`config.mk`:
```
export PLATFORM = asap7
export DESIGN_NAME = alu_control_dec_flat
export DESIGN_NICKNAME = d
export VERILOG_FILES = /design/src/rtl/alu_control_dec_if.sv /design/src/rtl/alu_control_dec.sv /design/src/flat_wrapper.sv
export SDC_FILE = /design/constraint.sdc
export NUM_CORES = 1
export LEC_CHECK = 0
export BUFFER_PORTS_ARGS = -buffer_cell BUFx3_ASAP7_75t_R
export CAP_MARGIN = 30
export CORE_AREA = 1.2 1.2 5.3 5.5
export CORNER = TC
export DETAILED_ROUTE_END_ITERATION = 10
export DIE_AREA = 0 0 6.5 6.7
export PLACE_DENSITY = 0.62
export SLEW_MARGIN = 10
export SYNTH_ARGS = -nofsm -noshare
export SYNTH_HDL_FRONTEND = slang
export SYNTH_SLANG_ARGS = --single-unit
```
`constraint.sdc`:
```
# times in ps, capacitances in fF
create_clock -name clk -period 160 [get_ports clk]
set_input_delay 16 -clock clk [delete_from_list [all_inputs] [get_ports clk]]
set_output_delay 16 -clock clk [all_outputs]
set_load 1 [all_outputs]
```
`src/rtl/alu_control_dec_if.sv`:
```
// Instruction-field / ALU-op bundle between the control unit and alu_control_dec.
// The master drives instruction fields; the decoder (slave) returns the op code.
interface alu_control_dec_if;
    logic [6:0] opcode;
    logic [2:0] funct3;
    logic [6:0] funct7;
    logic       last_instr_flag_in;
    logic [3:0] alu_op;
    logic       halted;
    logic       illegal_op;

    modport master (
        output opcode, funct3, funct7, last_instr_flag_in,
        input  alu_op, halted, illegal_op
    );

    modport slave (
        input  opcode, funct3, funct7, last_instr_flag_in,
        output alu_op, halted, illegal_op
    );
endinterface

```
`src/rtl/alu_control_dec.sv`:
```
// RV32 ALU-operation decoder with end-of-program halt latch.
// Define ALU_EXT_OPS_EN for full RV32I ALU coverage (shifts, XOR, SLTU, LUI, AUIPC).
module alu_control_dec (
    input  logic               clk,
    input  logic               rst,
    alu_control_dec_if.slave   bus
);
    localparam logic [3:0] ALU_AND    = 4'b0000;
    localparam logic [3:0] ALU_OR     = 4'b0001;
    localparam logic [3:0] ALU_ADD    = 4'b0010;
    localparam logic [3:0] ALU_SUB    = 4'b0110;
    localparam logic [3:0] ALU_SLT    = 4'b0111;
    localparam logic [3:0] ALU_NOP    = 4'b1111;
`ifdef ALU_EXT_OPS_EN
    localparam logic [3:0] ALU_XOR    = 4'b0011;
    localparam logic [3:0] ALU_SLL    = 4'b0100;
    localparam logic [3:0] ALU_SRL    = 4'b0101;
    localparam logic [3:0] ALU_SRA    = 4'b1000;
    localparam logic [3:0] ALU_SLTU   = 4'b1001;
    localparam logic [3:0] ALU_PASS_B = 4'b1010;
`endif

    localparam logic [6:0] OPC_R      = 7'b0110011;
    localparam logic [6:0] OPC_I      = 7'b0010011;
    localparam logic [6:0] OPC_LOAD   = 7'b0000011;
    localparam logic [6:0] OPC_STORE  = 7'b0100011;
    localparam logic [6:0] OPC_BRANCH = 7'b1100011;
    localparam logic [6:0] OPC_JAL    = 7'b1101111;
    localparam logic [6:0] OPC_JALR   = 7'b1100111;
`ifdef ALU_EXT_OPS_EN
    localparam logic [6:0] OPC_LUI    = 7'b0110111;
    localparam logic [6:0] OPC_AUIPC  = 7'b0010111;
`endif

    localparam logic [6:0] F7_BASE = 7'b0000000;
    localparam logic [6:0] F7_ALT  = 7'b0100000;

    typedef enum logic {RUN = 1'b0, HALT = 1'b1} state_t;

    state_t     state;
    logic       active;
    logic [3:0] dec_op;

    always_ff @(posedge clk) begin
        if (rst) begin
            state <= RUN;
        end else if (bus.last_instr_flag_in) begin
            state <= HALT;
        end
    end

    assign bus.halted = (state == HALT);
    assign active     = !rst && !bus.last_instr_flag_in && (state == RUN);

    always_comb begin
        dec_op = ALU_NOP;
        case (bus.opcode)
            OPC_R: begin
                case (bus.funct3)
                    3'b000: begin
                        if (bus.funct7 == F7_BASE)     dec_op = ALU_ADD;
                        else if (bus.funct7 == F7_ALT) dec_op = ALU_SUB;
                    end
                    3'b111: dec_op = ALU_AND;
                    3'b110: dec_op = ALU_OR;
                    3'b010: dec_op = ALU_SLT;
`ifdef ALU_EXT_OPS_EN
                    3'b100: dec_op = ALU_XOR;
                    3'b011: dec_op = ALU_SLTU;
                    3'b001: begin
                        if (bus.funct7 == F7_BASE) dec_op = ALU_SLL;
                    end
                    3'b101: begin
                        if (bus.funct7 == F7_BASE)     dec_op = ALU_SRL;
                        else if (bus.funct7 == F7_ALT) dec_op = ALU_SRA;
                    end
`endif
                    default: dec_op = ALU_NOP;
                endcase
            end
            OPC_I: begin
                case (bus.funct3)
                    3'b000: dec_op = ALU_ADD;
                    3'b111: dec_op = ALU_AND;
                    3'b110: dec_op = ALU_OR;
                    3'b010: dec_op = ALU_SLT;
`ifdef ALU_EXT_OPS_EN
                    3'b100: dec_op = ALU_XOR;
                    3'b011: dec_op = ALU_SLTU;
                    3'b001: dec_op = ALU_SLL;
                    3'b101: dec_op = bus.funct7[5] ? ALU_SRA : ALU_SRL;
`endif
                    default: dec_op = ALU_NOP;
                endcase
            end
            OPC_LOAD, OPC_STORE: dec_op = ALU_ADD;
            OPC_BRANCH: begin
`ifdef ALU_EXT_OPS_EN
                case (bus.funct3)
                    3'b000, 3'b001: dec_op = ALU_SUB;
                    3'b100, 3'b101: dec_op = ALU_SLT;
                    3'b110, 3'b111: dec_op = ALU_SLTU;
                    default:        dec_op = ALU_NOP;
                endcase
`else
                dec_op = ALU_SUB;
`endif
            end
            OPC_JAL, OPC_JALR: dec_op = ALU_ADD;
`ifdef ALU_EXT_OPS_EN
            OPC_LUI:   dec_op = ALU_PASS_B;
            OPC_AUIPC: dec_op = ALU_ADD;
`endif
            default: dec_op = ALU_NOP;
        endcase
    end

    // Every legal encoding maps to a real op, so a NOP from the table means unsupported.
    assign bus.alu_op     = active ? dec_op : ALU_NOP;
    assign bus.illegal_op = active && (dec_op == ALU_NOP);
endmodule

```
`src/flat_wrapper.sv`:
```
// flat-port wrapper written by rule: the top's interface ports become plain ports
module alu_control_dec_flat 
  (clk, rst, bus_opcode, bus_funct3, bus_funct7, bus_last_instr_flag_in, bus_alu_op, bus_halted, bus_illegal_op);
  alu_control_dec_if bus_i ();
  input  logic clk;
  input  logic rst;
  input wire logic [$bits(bus_i.opcode)-1:0] bus_opcode;
  input wire logic [$bits(bus_i.funct3)-1:0] bus_funct3;
  input wire logic [$bits(bus_i.funct7)-1:0] bus_funct7;
  input wire logic [$bits(bus_i.last_instr_flag_in)-1:0] bus_last_instr_flag_in;
  output wire logic [$bits(bus_i.alu_op)-1:0] bus_alu_op;
  output wire logic [$bits(bus_i.halted)-1:0] bus_halted;
  output wire logic [$bits(bus_i.illegal_op)-1:0] bus_illegal_op;
  assign bus_i.opcode = bus_opcode;
  assign bus_i.funct3 = bus_funct3;
  assign bus_i.funct7 = bus_funct7;
  assign bus_i.last_instr_flag_in = bus_last_instr_flag_in;
  assign bus_alu_op = bus_i.alu_op;
  assign bus_halted = bus_i.halted;
  assign bus_illegal_op = bus_i.illegal_op;
  alu_control_dec u_core (.clk(clk), .rst(rst), .bus(bus_i));
endmodule
```
==> qor.csv <==
stage,metric,value,unit
sta,final hold violation count,0,
power,total power,0.0408,mW
detailed_routing,1st-iter DRT viols,5,
power,leakage power,7.03,nW
logic_synthesis,mapped cell area,3.79,sq um
critical_path,Slowest cell on crit path,OR4x1,
place,GPL Wtd Cong,0.455,
sta,Least-Margin Pin Slew,42.8,ps
sta,Max Slew Vio Count,0,
cts,"Reg clk slew, reported paths",0.3,ps
sta,fin worst setup slack,-42.4,ps
logic_synthesis,Synth Warn #,1,
sta,setup TNS,-154,ps
logic_synthesis,"Seq/Total Area, Yosys",7.69,%
critical_path,critical setup path kind,input pin to primary output,
critical_path,CP dominant cell by count,OR4x1,
final_layout,fin util,46.2,%
final_layout,"non-filler cells, final",101,
detailed_routing,DR WL M4,17,um
sta,period utilization,127,%
sta,"Setup violations, final",5,
critical_path,Critical Path AT,186,ps
die,Initial Utilization,23.1,%
critical_path,Critical Path Start Type,input pin,
final_layout,post-route cell area,7.58,sq um
global_route,global-route wire length before repair,192,um
logic_synthesis,Syn Inst Count,39,
detailed_routing,Final Routed Wirelength,111,um
global_route,largest net degree at the start of global routing,7,
global_route,vias in the first global route,490,
critical_path,delay of the slowest critical-path stage,45,ps
sta,RSZ-0062 raised after global routing,true,
sta,Max-slew headroom,86.6,%
place,hpwl dp,106,um
die,CORE AREA,16.4,sq um
critical_path,worst path required time,144,ps
die,chip width,6.50,um
detailed_routing,M2 WL,43,um
sta,WHS,40.1,ps
detailed_routing,M3 wire length,43,um
logic_synthesis,syn_nets,59,
cts,worst skew pair latency,0.08,ps
final_layout,share of layout cells above drive strength 1,60.6,%
global_route,global route overflow,0,
detailed_routing,WL per Instance,1.10,um
die,row cnt,15,
critical_path,Critical Path End Type,primary output,
final_layout,synth-to-layout area growth,100,%
power,P per Cell Area,5380,nW/um^2
critical_path,Buf/Inv on CP,2,
critical_path,worst setup path start,bus_funct7[2],
detailed_routing,routed vias/inst,4.75,
logic_synthesis,Unique masters post-synth,15,
detailed_routing,Remaining DRCs,0,
sta,fin crit period,202,ps
detailed_routing,DR vias,480,
place,PortBufs,25,
detailed_routing,Antenna Nets Post-Route,0,
critical_path,critical path's top delay family,simple AND/OR/NAND/NOR gates,
critical_path,worst path cell trace,"BUFx6f, OR4x1, OA31x2, OA211x2, OR4x1, BUFx3",
logic_synthesis,syn avg cell area,0.0972,sq um
global_route,GRT Overall Usage,3.21,%
place,Placed Instance Area,7.38,sq um
final_layout,fill count,97,
critical_path,CP max FO,3,
detailed_routing,Initial DRT Pass Iterations,2,
critical_path,critical register-to-register path startpoint,u_core.bus.halted$_SDFFE_PP0P_,
power,maximum vdd ir drop,1.79,mV
die,Die Ht,6.70,um
logic_synthesis,Synth Register Bits,1,
status,failing checks,negative setup slack,
sta,Max Fclk,4.94,GHz
sta,Clock Skew,0,ps
die,# IOs,26,
place,Place WS,-45.2,ps
status,outcome,finished with violations,
final_layout,number of diodes,0,
final_layout,Nets,93,
die,Die ar.,43.6,sq um
final_layout,max FFs per register,1,
place,DP Cell Count,100,
min_path,Worst Hold Launch,rst,
flow_run,# Max-Cap Violations,0,
min_path,worst hold path type,input pin to register,
-- cells in the final DEF, fill, tap and decap left out --
cell type and n:
NOR2x1 2, BUFx6f 2, AO32x1 1, NAND2x1 2, INVx1 8, AND4x1 2
OR2x2 1, AOI211x1 1, AND3x1 2, OR3x1 4, DFFHQNx1 1, AND5x1 1
OA31x2 1, OR4x1 4, OA211x2 2, OA21x2 7, BUFx3 30
-- cell families after synthesis --
logic type,share of synthesized area (%)
simple gates,44.6
buf+inv,9.23
compound gates,38.5
flops,7.69
-- routing by layer --
layer / part of all wire (%) / GRT usage [%]
M2: 39 / 6.80
M3: 39 / 5.95
M4: 15 / 2.04
M5: 6.3 / 0.926
M6: 0 / 0
M7: 0 / 0
-- cell usage after synthesis --
master | number | area [sq um]
AND3x1 | 2 | 0.175
AND4x1 | 2 | 0.204
AND5x1 | 1 | 0.117
AO32x1 | 1 | 0.117
AOI211x1 | 1 | 0.175
DFFHQNx1 | 1 | 0.292
INVx1 | 8 | 0.350
NAND2x1 | 2 | 0.175
NOR2x1 | 2 | 0.175
OA211x2 | 2 | 0.233
OA21x2 | 7 | 0.714
OA31x2 | 1 | 0.219
OR2x2 | 1 | 0.0875
OR3x1 | 4 | 0.350
OR4x1 | 4 | 0.408
-- where the power goes --
group / switching, mW / internal, mW
logic: 0.0118 / 0.0208
registers: 0.000155 / 0.00802
clock network: 0 / 0
total: 0.0119 / 0.0289
-- path summary, 6_finish.rpt --
path / endpoint / slack [ps] / cells after the start
min: u_core.bus.halted$_SDFFE_PP0P_ / 40 / 3
max reg2reg: u_core.bus.halted$_SDFFE_PP0P_ / 29 / 4
min reg2reg: u_core.bus.halted$_SDFFE_PP0P_ / 102 / 4
max: bus_alu_op[2] / -42 / 6
-- worst register-to-register path, delay by kind of cell (launching register included) --
family,cells,stage delay [ps]
flops,1,44
buf+inv,3,49
compound gates,1,20
-- final cells by class --
class,instances,area (sq um),area share (%)
multi-input combinational,30,3.15,41.5
sequential,1,0.292,3.85
tap,30,0.875,11.5
timing repair buffer,32,2.92,38.5
inverter,8,0.350,4.62
-- repair_timing --
action | 4_1_cts | 5_1_grt
hold endpoints to repair | 0 | 0
hold buffers | 0 | 0
setup buffers | 1 | 0
pin swaps | 7 | 1
resized for setup | 4 | 0
endpoints found under the setup margin | 5 | 5
Power figures use the tool's default switching activity.
